### config.mk
export PLATFORM = ihp-sg13g2
export DESIGN_NAME = dither_frame_packer
export DESIGN_NICKNAME = d
export VERILOG_FILES = /design/src/rtl/dither_frame_packer.sv
export SDC_FILE = /design/constraint.sdc
export NUM_CORES = 1
export LEC_CHECK = 0
export BUFFER_PORTS_ARGS = -buffer_cell sg13g2_buf_2
export CAP_MARGIN = 20
export CORE_MARGIN = 20
export CORE_UTILIZATION = 62
export CTS_CLUSTER_DIAMETER = 150
export DETAILED_ROUTE_END_ITERATION = 10
export MAX_ROUTING_LAYER = Metal4
export PLACE_DENSITY = 0.91
export SYNTH_ARGS = -nofsm -noshare
export SYNTH_HDL_FRONTEND = slang
export SYNTH_SLANG_ARGS = --single-unit
### constraint.sdc
create_clock -name i_clk -period 2.7 [get_ports i_clk]
set_clock_uncertainty 0.05 [all_clocks]
set_input_delay 0.27 -clock i_clk [delete_from_list [all_inputs] [get_ports i_clk]]
set_output_delay 0.27 -clock i_clk [all_outputs]
set_load 0.01 [all_outputs]
### src/rtl/dither_frame_packer.sv
// Frame-buffer readout packer: thresholds 8-bit pixels to 1 bit, packs 8 per byte MSB-first,
// and streams bytes over valid/ready. Define PACKER_HEADER_EN to prepend a 2-byte frame header.
//
// state   | meaning
// S_IDLE  | waiting for start
// S_HDR   | queueing the two header bytes (PACKER_HEADER_EN only)
// S_FETCH | issuing buffer reads 0..IMAGE_SIZE-1 as FIFO credit allows
// S_DRAIN | waiting for the last pixel byte to be packed and handshaken
// S_FIN   | one-cycle done pulse
module dither_frame_packer #(
   parameter int IMAGEX     = 64,
   parameter int IMAGEY     = 64,
   parameter int IMAGE_SIZE = IMAGEX * IMAGEY,
   parameter int RGB_SIZE   = 8,
   parameter int THRESHOLD  = 128,
   parameter int FIFO_DEPTH = 4,
   parameter int ADDR_W     = $clog2(IMAGE_SIZE)
) (
   input  logic                i_clk,
   input  logic                i_rst_n,
   input  logic                i_start,
   output logic                o_busy,
   output logic                o_done,
   output logic                o_rd_en,
   output logic [ADDR_W-1:0]   o_rd_addr,
   input  logic [RGB_SIZE-1:0] i_rd_data,
   output logic [7:0]          o_tx_data,
   output logic                o_tx_valid,
   input  logic                i_tx_ready,
   output logic                o_tx_last
);

   localparam int PTR_W = $clog2(FIFO_DEPTH);
   localparam int CNT_W = PTR_W + 1;
   localparam logic [ADDR_W-1:0]   LAST_ADDR = ADDR_W'(IMAGE_SIZE - 1);
   localparam logic [CNT_W-1:0]    DEPTH_C   = CNT_W'(FIFO_DEPTH);
   localparam logic [RGB_SIZE-1:0] THRESH_C  = RGB_SIZE'(THRESHOLD);
`ifdef PACKER_HEADER_EN
   localparam logic [7:0] HDR_B1 = {4'($clog2(IMAGEX)), 4'($clog2(IMAGEY))};
`endif

   typedef enum logic [2:0] {
      S_IDLE,
      S_HDR,
      S_FETCH,
      S_DRAIN,
      S_FIN
   } state_t;

   state_t r_state, w_state_nxt;

   logic [ADDR_W-1:0] r_rd_addr;
   logic              r_rd_vld;
   logic              r_rd_last;
   logic [6:0]        r_pack;
   logic [2:0]        r_bit_cnt;
`ifdef PACKER_HEADER_EN
   logic              r_hdr_idx;
`endif

   logic [8:0]        r_mem [FIFO_DEPTH];
   logic [PTR_W-1:0]  r_wr_ptr;
   logic [PTR_W-1:0]  r_rd_ptr;
   logic [CNT_W-1:0]  r_count;

   logic       w_pending;
   logic       w_credit;
   logic       w_rd_en;
   logic       w_bit;
   logic [7:0] w_pack_nxt;
   logic       w_pix_push;
   logic       w_hdr_push;
   logic       w_push;
   logic       w_pop;
   logic [7:0] w_push_data;
   logic       w_push_last;
   logic       w_fifo_full;
   logic       w_tx_valid;
   logic       w_busy;
   logic       w_done;

   // A partly packed byte or a read in flight will claim one FIFO slot, so reserve it.
   assign w_pending   = r_rd_vld | (r_bit_cnt != 3'd0);
   assign w_credit    = (r_count + CNT_W'(w_pending)) < DEPTH_C;
   assign w_bit       = (i_rd_data >= THRESH_C);
   assign w_pack_nxt  = {r_pack, w_bit};
   assign w_pix_push  = r_rd_vld && (r_bit_cnt == 3'd7);
   assign w_push      = w_pix_push | w_hdr_push;
   assign w_fifo_full = (r_count == DEPTH_C);
   assign w_tx_valid  = (r_count != '0);
   assign w_pop       = w_tx_valid & i_tx_ready;

   always_ff @(posedge i_clk or negedge i_rst_n) begin
      if (!i_rst_n) begin
         r_state <= S_IDLE;
      end else begin
         r_state <= w_state_nxt;
      end
   end

   always_comb begin
      w_state_nxt = r_state;
      w_rd_en     = 1'b0;
      w_hdr_push  = 1'b0;
      w_busy      = 1'b1;
      w_done      = 1'b0;
      case (r_state)
         S_IDLE: begin
            w_busy = 1'b0;
            if (i_start) begin
`ifdef PACKER_HEADER_EN
               w_state_nxt = S_HDR;
`else
               w_state_nxt = S_FETCH;
`endif
            end
         end
         S_HDR: begin
`ifdef PACKER_HEADER_EN
            if (!w_fifo_full) begin
               w_hdr_push = 1'b1;
               if (r_hdr_idx) begin
                  w_state_nxt = S_FETCH;
               end
            end
`else
            w_state_nxt = S_FETCH;
`endif
         end
         S_FETCH: begin
            w_rd_en = w_credit;
            if (w_credit && (r_rd_addr == LAST_ADDR)) begin
               w_state_nxt = S_DRAIN;
            end
         end
         S_DRAIN: begin
            if ((r_count == '0) && !w_pending) begin
               w_state_nxt = S_FIN;
            end
         end
         S_FIN: begin
            w_busy      = 1'b0;
            w_done      = 1'b1;
            w_state_nxt = S_IDLE;
         end
         default: begin
            w_state_nxt = S_IDLE;
         end
      endcase
   end

   always_comb begin
      w_push_data = w_pack_nxt;
      w_push_last = r_rd_last;
`ifdef PACKER_HEADER_EN
      if (w_hdr_push) begin
         w_push_data = r_hdr_idx ? HDR_B1 : 8'hA5;
         w_push_last = 1'b0;
      end
`endif
   end

   always_ff @(posedge i_clk or negedge i_rst_n) begin
      if (!i_rst_n) begin
         r_rd_addr <= '0;
         r_rd_vld  <= 1'b0;
         r_rd_last <= 1'b0;
         r_pack    <= '0;
         r_bit_cnt <= '0;
      end else begin
         if (w_rd_en) begin
            r_rd_addr <= (r_rd_addr == LAST_ADDR) ? '0 : r_rd_addr + ADDR_W'(1);
         end
         r_rd_vld  <= w_rd_en;
         r_rd_last <= w_rd_en && (r_rd_addr == LAST_ADDR);
         if (r_rd_vld) begin
            r_pack    <= w_pack_nxt[6:0];
            r_bit_cnt <= r_bit_cnt + 3'd1;
         end
      end
   end

`ifdef PACKER_HEADER_EN
   always_ff @(posedge i_clk or negedge i_rst_n) begin
      if (!i_rst_n) begin
         r_hdr_idx <= 1'b0;
      end else if (w_hdr_push) begin
         r_hdr_idx <= ~r_hdr_idx;
      end
   end
`endif

   // Each entry carries {last, data} so tx_last stays aligned with its byte.
   always_ff @(posedge i_clk or negedge i_rst_n) begin
      if (!i_rst_n) begin
         for (int i = 0; i < FIFO_DEPTH; i++) begin
            r_mem[i] <= '0;
         end
         r_wr_ptr <= '0;
         r_rd_ptr <= '0;
         r_count  <= '0;
      end else begin
         if (w_push) begin
            r_mem[r_wr_ptr] <= {w_push_last, w_push_data};
            r_wr_ptr        <= r_wr_ptr + PTR_W'(1);
         end
         if (w_pop) begin
            r_rd_ptr <= r_rd_ptr + PTR_W'(1);
         end
         case ({w_push, w_pop})
            2'b10:   r_count <= r_count + CNT_W'(1);
            2'b01:   r_count <= r_count - CNT_W'(1);
            default: r_count <= r_count;
         endcase
      end
   end

   assign o_busy     = w_busy;
   assign o_done     = w_done;
   assign o_rd_en    = w_rd_en;
   assign o_rd_addr  = r_rd_addr;
   assign o_tx_valid = w_tx_valid;
   assign o_tx_data  = r_mem[r_rd_ptr][7:0];
   assign o_tx_last  = w_tx_valid & r_mem[r_rd_ptr][8];

endmodule
# ---- Yosys cells after proc, flatten, opt, wreduce, memory -nomap -nowiden
# Cells that the tools add are included.
dict set report op_classes {
  order_cmp 5
  bitwise 5
  mux 15
  n_shift 0
  n_reduce_logical 13
  div_mod_pow 0
  eq_ne 11
  n_addsub 7
  multipliers 0
}
# op n
set op_table {}
lappend op_table {{$bwmux 36} 1}
lappend op_table {{$mux 9} 3}
lappend op_table {{$bmux 9 s2} 1}
lappend op_table {{$demux 9 s2} 1}
lappend op_table {{$add 12x1->12 const B} 1}
lappend op_table {{$eq 12x12->1 const B} 1}
lappend op_table {{$mux 12} 1}
lappend op_table {{$pmux 3 s4} 1}
lappend op_table {{$mux 3} 3}
lappend op_table {{$ge 8x8->1 const B} 1}
lappend op_table {{$add 3x1->3 const B} 2}
lappend op_table {{$eq 3x2->1 const B} 2}
lappend op_table {{$eq 3x3->1 const B} 2}
lappend op_table {{$ge 3x3->1 const B} 2}
lappend op_table {{$logic_not 3->1} 2}
lappend op_table {{$ne 2x2->1 const B} 3}
lappend op_table {{$not 2->3} 2}
lappend op_table {{$pmux 3 s2} 1}
lappend op_table {{$reduce_bool 3->1} 2}
lappend op_table {{$logic_and 1x1->1} 5}
lappend op_table {{$add 2x1->2 const B} 2}
lappend op_table {{$add 3x1->3} 1}
lappend op_table {{$eq 3x1->1 const B} 1}
lappend op_table {{$lt 3x1->1 const B} 1}
lappend op_table {{11 further kinds} 14}
dict set report word_totals {
  mem_bits_ro 0
  elab_cells 69
  latchBits 0
  mem_count 0
  regBits 70
  output_inout_bits 25
  ram_bits 0
}

# ---- Depth between registers and ports, before layout
# Gate-level depths: netlist (run 1).
dict set report logic_depth {
  depth_word 7
  ltp_mapped 6
  mapped_depth_nobuf 4
}

# ---- Least setup slack after synthesis (run 1)
# Ideal clock, no wire load.
dict set report synth_path {
  kind {register -> output}
  startpoint {register r_bit_cnt[0]}
  endpoint {output o_rd_en}
  arrival_ps 785
  path_buffers 0
  path_stages_with_launch 5
  path_slack_ps 1595
  path_cell_list {dfrbpq_1 > or4_2 > nand2b_2 > nand3_1 > inv_1}
}
dict set report synth_via {
  elab_chain_len 5
}
# element line
set synth_lines {}
lappend synth_lines {{from (decl)} 56} ;# logic [2:0] r_bit_cnt;
lappend synth_lines {{from (signal assigned)} 178} ;# r_bit_cnt <= r_bit_cnt + 3'd1;
lappend synth_lines {{$reduce_bool 3->1} 83} ;# assign w_pending = r_rd_vld | (r_bit_cnt != 3'd0);
lappend synth_lines {{$or 1x1->1} 83}
lappend synth_lines {{$add 3x1->3} 84} ;# assign w_credit = (r_count + CNT_W'(w_pending)) < DEPTH_C;
lappend synth_lines {{$lt 3x3->1} 84}
lappend synth_lines {{$mux 1} 107} ;# case (r_state)
lappend synth_lines {{to (decl)} 24} ;# output logic o_rd_en,
# No other way between the ends.

# ---- Final worst setup path (run 1)
dict set report layout_path {
  startpoint {register r_rd_vld}
  endpoint {output o_rd_en}
}
dict set report layout_via {
  elab_chain_len 4
}
# element line
set layout_lines {}
lappend layout_lines {{from (decl)} 53} ;# logic r_rd_vld;
lappend layout_lines {{from (signal assigned)} 174} ;# r_rd_vld <= w_rd_en;
lappend layout_lines {{$or 1x1->1} 83}
lappend layout_lines {{$add 3x1->3} 84}
lappend layout_lines {{$lt 3x3->1} 84}
lappend layout_lines {{$mux 1} 107}
# No other way between the ends.

==> implementation parameters, run 1 <==
Parameter                              Value

Status
  Run status    finished with violations
  Violations in the final reports    max-fanout violations

Drt
  DR pass1 iterations    4
  DRC marker count from the first detailed-route iteration    around 160
  DRC violations left    0
  Via total after detailed routing    2137
  Mean number of vias per cell    6.81
  Post-detailed-route count of antenna-violating nets    0
  Drt total wl    9410 um
  WL/cell    30.0 um

Global routing
  Global-route track usage on Metal4    0.0245%
  Overall routing resource usage    roughly a tenth
  Number of antenna violations at the first check in global routing    0
  Metal3 track utilization from global routing    9.65%
  Most used routing layer in global routing    Metal2
  Wire length of the first global-routing pass    15100 um
  Leftover overflow at the end of global routing    0
  Metal2 Usage GRT    20.4%
  Via count of the first global-routing pass    2257
  Maximum number of pins on one net before global-route repair    17

Floorplanning
  Total die area    19000 sq um
  Initial core utilization    64.4%
  Chip width    roughly 140 um
  Core ar.    9210 sq um
  Row cnt    25
  Number of well taps    0
  Chip height    approximately 140 um
  IO Count    37

Logic synthesis
  Total of warnings raised by yosys    1
  Synthesized instance count    251
  Avg Cell Area, Syn    23.6 sq um
  Yosys reg bits    70
  Part of the Yosys area used for sequential elements    57.9%
  Ys flop type    sg13g2_dfrbpq_1
  Largest area contributor in the synthesized netlist    sg13g2_dfrbpq_1
  Commonest cells in the netlist    70 x sg13g2_dfrbpq_1, 43 x sg13g2_mux2_1, 15 x sg13g2_xnor2_1, 14 x sg13g2_nand4_1, 11 x sg13g2_inv_1
  Synthesized Nets    between 200 and 300
  Yosys top cell area share    57.9%
  Most frequently used cell type in the post-synthesis netlist    sg13g2_dfrbpq_1
  Distinct cell type count of the synthesized netlist    34
  Ranking of synthesized cells by area    sg13g2_dfrbpq_1 58%, sg13g2_mux2_1 13%, sg13g2_mux4_1 5.8%
  Mapped Area    5930 sq um

Min path
  Hold Path End    r_state[1]$_DFFE_PN0P_
  Startpoint of the worst hold path    i_start
  Min-delay worst type    in -> reg
  Worst Hold Path Cells    3

Place
  Final GP Congestion    between 0.6 and 0.7
  Pre-CTS setup slack    approximately 930 ps
  # port buffers    29
  HPWL after DPL    6760 um

Setup path
  Number of cells traversed by the worst register-to-register path    4
  Register-to-Register Setup Slack    930 ps
  Beginning of the worst register-to-register path    r_rd_vld$_DFF_PN0_
  Destination of the worst register-to-register timing path    r_mem[30]$_DFFE_PN0P_
  Type of element capturing the critical path    output pin
  Critical path startpoint category    flip-flop
  WS Path Type    reg -> out
  Required time of the critical path    2380 ps
  Data arrival time of the critical path    1780 ps
  Critical path fanouts, max    8

STA
  RSZ-0062 raised after global routing    no
  Sum of negative setup slack    0 ps
  Setup slack after layout    596 ps
  Time the worst path needs with I/O delays and setup    approximately 2100 ps
  Maximum clock rate    approximately 480 MHz
  Setup violation total in the final timing report    0
  Final worst-path cycle share    77.9%
  Final number of max-transition violations    0
  Headroom to the max-slew limit    ~80%
  Transition time of the tightest slew-check pin    496 ps
  Pins over their fanout limit    1
  Final-report hold violation count    0

Power
  Sequential fraction of design power    between 50 and 60%
  Switch share    22.3%
  Leakage power of the design    212 nW
  Maximum vdd drop    3700 uV
  Total power per unit cell area    around 570 nW/um^2
  Part of the total power dissipated in combinational logic    between 20 and 25%
  Relative contribution of the clock network to total power    19.7%
  Internal power    0.00293 W
  Sw power    0.000839 W

Final layout
  Fraction of final layout cells sized beyond drive strength 1    between 15 and 20%
  Total number of nets in the final design    318
  Area Overhead vs Synth    11.7%
  Diodes inserted    0
  Filler cell count    ~370

Clock tree
  Inserted Clock Buffers    17
  Post-cts gate resize count    0
  Post-CTS Hold Buffers    0
  Clk Latency, worst-skew pair    340 ps
  Number of buffers inserted by post-CTS setup repair    0
  Number of sinks driven by the clock tree    70
  Number of buffers on the longest clock path    2
  Root buffer cell    sg13g2_buf_4
  H-tree depth    4
  Post-CTS clock slew at the launch and capture registers of the worst setup and hold paths    30 ps
  CTS tree    done

Job
  Max capacitance violation total    0
==> logic make-up after synthesis <==
group,count (synthesis),synth area share [%]
simple gates,74,12.6
compound gates,12,1.99
buf+inv,23,3.67
mux,52,19.0
flops,70,57.9
xor+xnor,20,4.90
==> cell type report <==
class | count | area (sq um) | share of cell area [%]
clock buffers | 17 | 392 | 5.92
multi-input cells | 158 | 2280 | 34.4
clock inverters | 10 | 54.4 | 0.823
repair buffers | 48 | 403 | 6.09
inverters | 11 | 59.9 | 0.905
flip-flops and latches | 70 | 3430 | 51.8
==> worst max path at each step <==
stage / startpoint / to / slack [ps] / cells past startpoint
after global placement: r_bit_cnt[0]$_DFFE_PN0P_ / r_mem[28]$_DFFE_PN0P_ / 970 / 4
after detailed placement: r_bit_cnt[0]$_DFFE_PN0P_ / r_mem[30]$_DFFE_PN0P_ / 930 / 4
final: r_rd_vld$_DFF_PN0_ / o_rd_en / 600 / 6
after floorplan: r_bit_cnt[0]$_DFFE_PN0P_ / o_rd_en / 1600 / 4
after global routing: r_rd_vld$_DFF_PN0_ / o_rd_en / 440 / 6
after CTS: r_rd_vld$_DFF_PN0_ / o_rd_en / 620 / 6
==> metrics by stage <==
step / power, W / util [%] / hold slack [ps] / cell area [sq um] / std cells
after floorplan: 0.00276 / - / 202 / 5930 / 251
after detailed placement: 0.00305 / 67.0 / 215 / 6170 / 287
after global placement: 0.00299 / 67.0 / 218 / 6170 / 287
after CTS: 0.00380 / 71.9 / 86.9 / 6620 / 314
final: 0.00377 / 71.9 / 87.9 / 6620 / 314
after global routing: 0.00393 / 71.9 / 68.5 / 6620 / 314
==> routing by layer <==
| metal | wire length [um] | vias up |
|---|---|---|
| Metal1 | - | 1089 |
| Metal4 | 304 | 0 |
| Metal2 | 5430 | 979 |
| Metal3 | 3670 | 69 |
| Metal5 | 0 | - |
==> sequential cells by signal (all words and copies together), names as in the netlist <==
name,count
r_bit_cnt,3
r_state,3
o_rd_addr,12
r_rd_last,1
r_wr_ptr,2
r_count,3
r_rd_ptr,2
r_mem,36
r_rd_vld,1
r_pack,7
==> cell usage in the layout (no fill, tap or decap) <==
cell	count
sg13g2_a21o_1	1
sg13g2_a21oi_1	7
sg13g2_a221oi_1	1
sg13g2_and2_1	7
sg13g2_and2_2	1
sg13g2_and3_1	2
sg13g2_and4_1	1
sg13g2_and4_2	1
sg13g2_buf_1	18
sg13g2_buf_2	30
sg13g2_buf_4	1
sg13g2_buf_8	16
sg13g2_dfrbpq_1	70
sg13g2_inv_1	21
sg13g2_mux2_1	43
sg13g2_mux4_1	9
sg13g2_nand2_1	8
sg13g2_nand2_2	2
sg13g2_nand2b_1	1
sg13g2_nand2b_2	1
sg13g2_nand3_1	6
sg13g2_nand3b_1	2
sg13g2_nand4_1	14
sg13g2_nor2_1	9
sg13g2_nor2_2	2
sg13g2_nor2b_1	1
sg13g2_nor3_1	5
sg13g2_nor4_1	7
sg13g2_nor4_2	1
sg13g2_o21ai_1	3
sg13g2_or3_1	2
sg13g2_or4_2	1
sg13g2_xnor2_1	15
sg13g2_xor2_1	5
==> power groups by stage <==
stage / combinational, W / sequential, W / clock [W]
2_1_floorplan: 0.000646 / 0.00212 / 0
3_3_place_gp: 0.000826 / 0.00217 / 0
4_1_cts: 0.000868 / 0.00218 / 0.000751
3_5_place_dp: 0.000857 / 0.00219 / 0
6_report: 0.000851 / 0.00218 / 0.000741
5_1_grt: 0.000926 / 0.00221 / 0.000792
==> critical path: stages (launching register included) <==
cell	delay, ps
sg13g2_dfrbpq_1	240
sg13g2_buf_1	240
sg13g2_nor4_2	110
sg13g2_o21ai_1	360
sg13g2_nand3_1	280
sg13g2_inv_1	100
sg13g2_buf_2	110
Power figures use the tool's default switching activity.
==> inputs of run 2 (changes only) <==
--- a/config.mk
+++ b/config.mk
@@ -5,14 +5,15 @@
 export SDC_FILE = /design/constraint.sdc
 export NUM_CORES = 1
 export LEC_CHECK = 0
+export ABC_AREA = 1
 export BUFFER_PORTS_ARGS = -buffer_cell sg13g2_buf_2
 export CAP_MARGIN = 20
 export CORE_MARGIN = 20
-export CORE_UTILIZATION = 62
+export CORE_UTILIZATION = 52
 export CTS_CLUSTER_DIAMETER = 150
 export DETAILED_ROUTE_END_ITERATION = 10
 export MAX_ROUTING_LAYER = Metal4
-export PLACE_DENSITY = 0.91
+export PLACE_DENSITY = 0.82
 export SYNTH_ARGS = -nofsm -noshare
 export SYNTH_HDL_FRONTEND = slang
 export SYNTH_SLANG_ARGS = --single-unit
==> constraint.sdc (replaced) <==
create_clock -name i_clk -period 1.8 [get_ports i_clk]
set_clock_uncertainty 0.05 [all_clocks]
set_input_delay 0.18 -clock i_clk [delete_from_list [all_inputs] [get_ports i_clk]]
set_output_delay 0.18 -clock i_clk [all_outputs]
set_load 0.01 [all_outputs]
==> run 2 against run 1 <==
Compared with the run above:
- the run still ends with max-fanout violations unresolved
- global-route usage is 1.3 points lower
- first-iteration DRC count is 11% lower
- clock-buffer cell count stayed put
- power is 37% higher
- sequential share of layout area is 0.74 points higher
- cell count is 29% higher
- worst setup slack worse by 350 ps
- clock power is 48% higher
- via count is 13% higher
- synthesized cell count is 33% higher
- non-clock buffer count is 11 higher
- critical endpoint is now o_tx_data[4]
- largest power group unchanged
==> implementation parameters, run 2 <==
Parameter                              Value

Status
  Run status    finished with violations
  Violations in the final reports    max-fanout violations

STA
  Final number of max-transition violations    0
  Final worst-path cycle share    86.6%
  Maximum clock rate    ~640 MHz
  Final-report hold violation count    0
  RSZ-0062 raised after global routing    no
  Transition time of the tightest slew-check pin    376 ps
  Sum of negative setup slack    0 ps
  Time the worst path needs with I/O delays and setup    about 1600 ps
  Setup violation total in the final timing report    0
  Headroom to the max-slew limit    85.0%
  Pins over their fanout limit    1

Floorplanning
  Core ar.    about 11000 sq um
  Number of well taps    0
  Row cnt    27
  IO Count    37
  Chip height    approximately 150 um
  Total die area    21100 sq um
  Initial core utilization    53.8%
  Chip width    145 um

Logic synthesis
  Mapped Area    between 5000 and 6000 sq um
  Synthesized instance count    334
  Yosys reg bits    70
  Total of warnings raised by yosys    1
  Most frequently used cell type in the post-synthesis netlist    sg13g2_nand2_1
  Distinct cell type count of the synthesized netlist    25
  Largest area contributor in the synthesized netlist    sg13g2_dfrbpq_1
  Part of the Yosys area used for sequential elements    59.7%
  Commonest cells in the netlist    72 x sg13g2_nand2_1, 70 x sg13g2_dfrbpq_1, 45 x sg13g2_o21ai_1, 30 x sg13g2_inv_1, 22 x sg13g2_a21oi_1
  Yosys top cell area share    59.7%
  Ys flop type    sg13g2_dfrbpq_1
  Synthesized Nets    roughly 350
  Ranking of synthesized cells by area    sg13g2_dfrbpq_1 60%, sg13g2_nand2_1 9.1%, sg13g2_o21ai_1 7.1%
  Avg Cell Area, Syn    17.2 sq um

Final layout
  Register with the most flip-flops    r_mem
  Number of flip-flops in the largest register    36
  Diodes inserted    0
  Leading cell type in the layout, fill and taps excluded    sg13g2_nand2_1
  Filler cell count    536
  Multi-input logic area    ~2000 sq um
  Top library cells by usage in the layout, fill and taps aside    72 x sg13g2_nand2_1, 70 x sg13g2_dfrbpq_1, 45 x sg13g2_o21ai_1
  Area Overhead vs Synth    13.6%
  Total number of nets in the final design    408
  Finished Core Util    between 60% and 70%
  Fraction of final layout cells sized beyond drive strength 1    14.6%
  Flip-flop and latch area    3430 sq um

Global routing
  Number of antenna violations at the first check in global routing    0
  Leftover overflow at the end of global routing    0
  Via count of the first global-routing pass    2533
  Maximum number of pins on one net before global-route repair    17
  Overall routing resource usage    8.68%
  Wire length of the first global-routing pass    15100 um

Place
  Final GP Congestion    around 0.61
  HPWL after DPL    6650 um
  # port buffers    29

Power
  Pwr Total    0.00515 W
  Leakage power of the design    approximately 300 nW
  Maximum vdd drop    about 9400 uV
  Total power per unit cell area    789 nW/um^2

Clock tree
  Root buffer cell    sg13g2_buf_4
  Post-cts gate resize count    0
  Inserted Clock Buffers    17
  Post-CTS clock slew at the launch and capture registers of the worst setup and hold paths    30 ps
  Clk Latency, worst-skew pair    330 ps
  Number of sinks driven by the clock tree    70
  H-tree depth    4
  CTS tree    done
  Number of buffers on the longest clock path    2

Job
  Max capacitance violation total    0

Drt
  Metal3 wire length    3760 um
  Via total after detailed routing    2411
  WL/cell    22.5 um
  Post-detailed-route count of antenna-violating nets    0
  Drt total wl    between 9000 and 10000 um
  DRC marker count from the first detailed-route iteration    approximately 140
  DR pass1 iterations    5
  Detailed-routing wirelength on Metal2    5130 um
  DRC violations left    0
  Total Metal4 wirelength after detailed routing    roughly 210 um
  Mean number of vias per cell    5.97

Setup path
  Gate family responsible for the most delay along the worst path    buffers and inverters
  Stage delay of the slowest cell on the critical path    220 ps
  Type of element capturing the critical path    output pin
  Data arrival time of the critical path    1330 ps
  Critical path startpoint category    flip-flop
  Cell repeated most along the worst path    sg13g2_buf_2
  Critical path fanouts, max    8
  Cell with the largest stage delay on the worst path    sg13g2_dfrbpq_1
  WS Path Type    reg -> out
  Buffers & Inverters on Critical Path    4
  Cell-by-cell listing of the critical path    inv_1 -> buf_2 -> buf_1 -> nand2_1 -> a22oi_1 -> buf_2
  Required time of the critical path    1570 ps

Min path
  Min-delay worst type    in -> reg
[run 2: cell count changes after synthesis, moves of 9 or more]
cell,delta
sg13g2_mux2_1,-43
sg13g2_a21oi_1,+15
sg13g2_o21ai_1,+42
sg13g2_a22oi_1,+10
sg13g2_inv_1,+19
sg13g2_nand2_1,+64
sg13g2_mux4_1,-9
sg13g2_nand4_1,-9
[run 2: metrics by stage]
stage | hold WS (ps) | instances | worst slack (ps) | cell area [sq um]
CTS | 10.1 | 403 | 211 | 6510
floorplan | 210 | 334 | 639 | 5740
global placement | 222 | 375 | 386 | 6050
finish | 43.4 | 404 | 241 | 6520
detailed placement | 231 | 375 | 329 | 6050
global route | 34.4 | 404 | 107 | 6520
[run 2: final cells by class]
| type | instances | share of cell area (%) |
|---|---|---|
| flip-flops and latches | 70 | 52.6 |
| multi-input cells | 215 | 30.0 |
| repair buffers | 59 | 7.70 |
| clock buffers | 17 | 6.01 |
| inverters | 33 | 2.89 |
| clock inverters | 10 | 0.834 |
[run 2: kinds of logic (layout without fill, tap and decap cells)]
logic type / count (synthesis) / after routing / synth area share (%)
xor gates and xnor gates: 18 / 18 / 4.55
DFF: 70 / 70 / 59.7
buffers and inverters: 49 / 119 / 6.22
AOI/OAI and AO/OA: 77 / 77 / 12.5
and+or+nand+nor: 120 / 120 / 17.1
[run 2: repair_timing]
| action | 4_1_cts | 5_1_grt |
|---|---|---|
| hold endpoints to repair | 1 | 2 |
| hold buffers | 1 | 1 |
| setup buffers | 0 | 0 |
[run 2: tightest hold or removal path, delay by kind of cell]
family / cells / cell delay, ps
xor gates and xnor gates: 1 / 70
and+or+nand+nor: 1 / 80
buffers and inverters: 1 / 60
[run 2: metal layers]
| layer | track usage (%) | up-vias | part of all wire (%) |
|---|---|---|---|
| Metal4 | 0 | 0 | 2.3 |
| Metal2 | 16.9 | 1092 | 56 |
| Metal1 | - | 1285 | - |
| Metal3 | 9.00 | 34 | 41 |
| Metal5 | - | - | 0 |
[run 2: final timing paths]
check,startpoint,end,slack (ps),cells after the start
min in group asynchronous,i_rst_n,o_rd_addr[1]$_DFFE_PN0P_,380,2
setup reg to reg,r_rd_vld$_DFF_PN0_,r_mem[26]$_DFFE_PN0P_,300,6
max in group asynchronous,i_rst_n,r_mem[29]$_DFFE_PN0P_,820,4
hold reg to reg,r_count[0]$_DFFE_PN0P_,r_count[0]$_DFFE_PN0P_,240,1
hold / removal,i_tx_ready,r_rd_ptr[0]$_DFFE_PN0P_,40,3
setup / recovery,r_rd_ptr[0]$_DFFE_PN0P_,o_tx_data[4],240,6
[run 2: power by group]
group	internal [W]	switching [W]	total [W]
Clock	0.000685	0.000415	0.00110
Combinational	0.000430	0.000697	0.00113
Sequential	0.00272	0.000197	0.00292
Total	0.00384	0.00131	0.00515
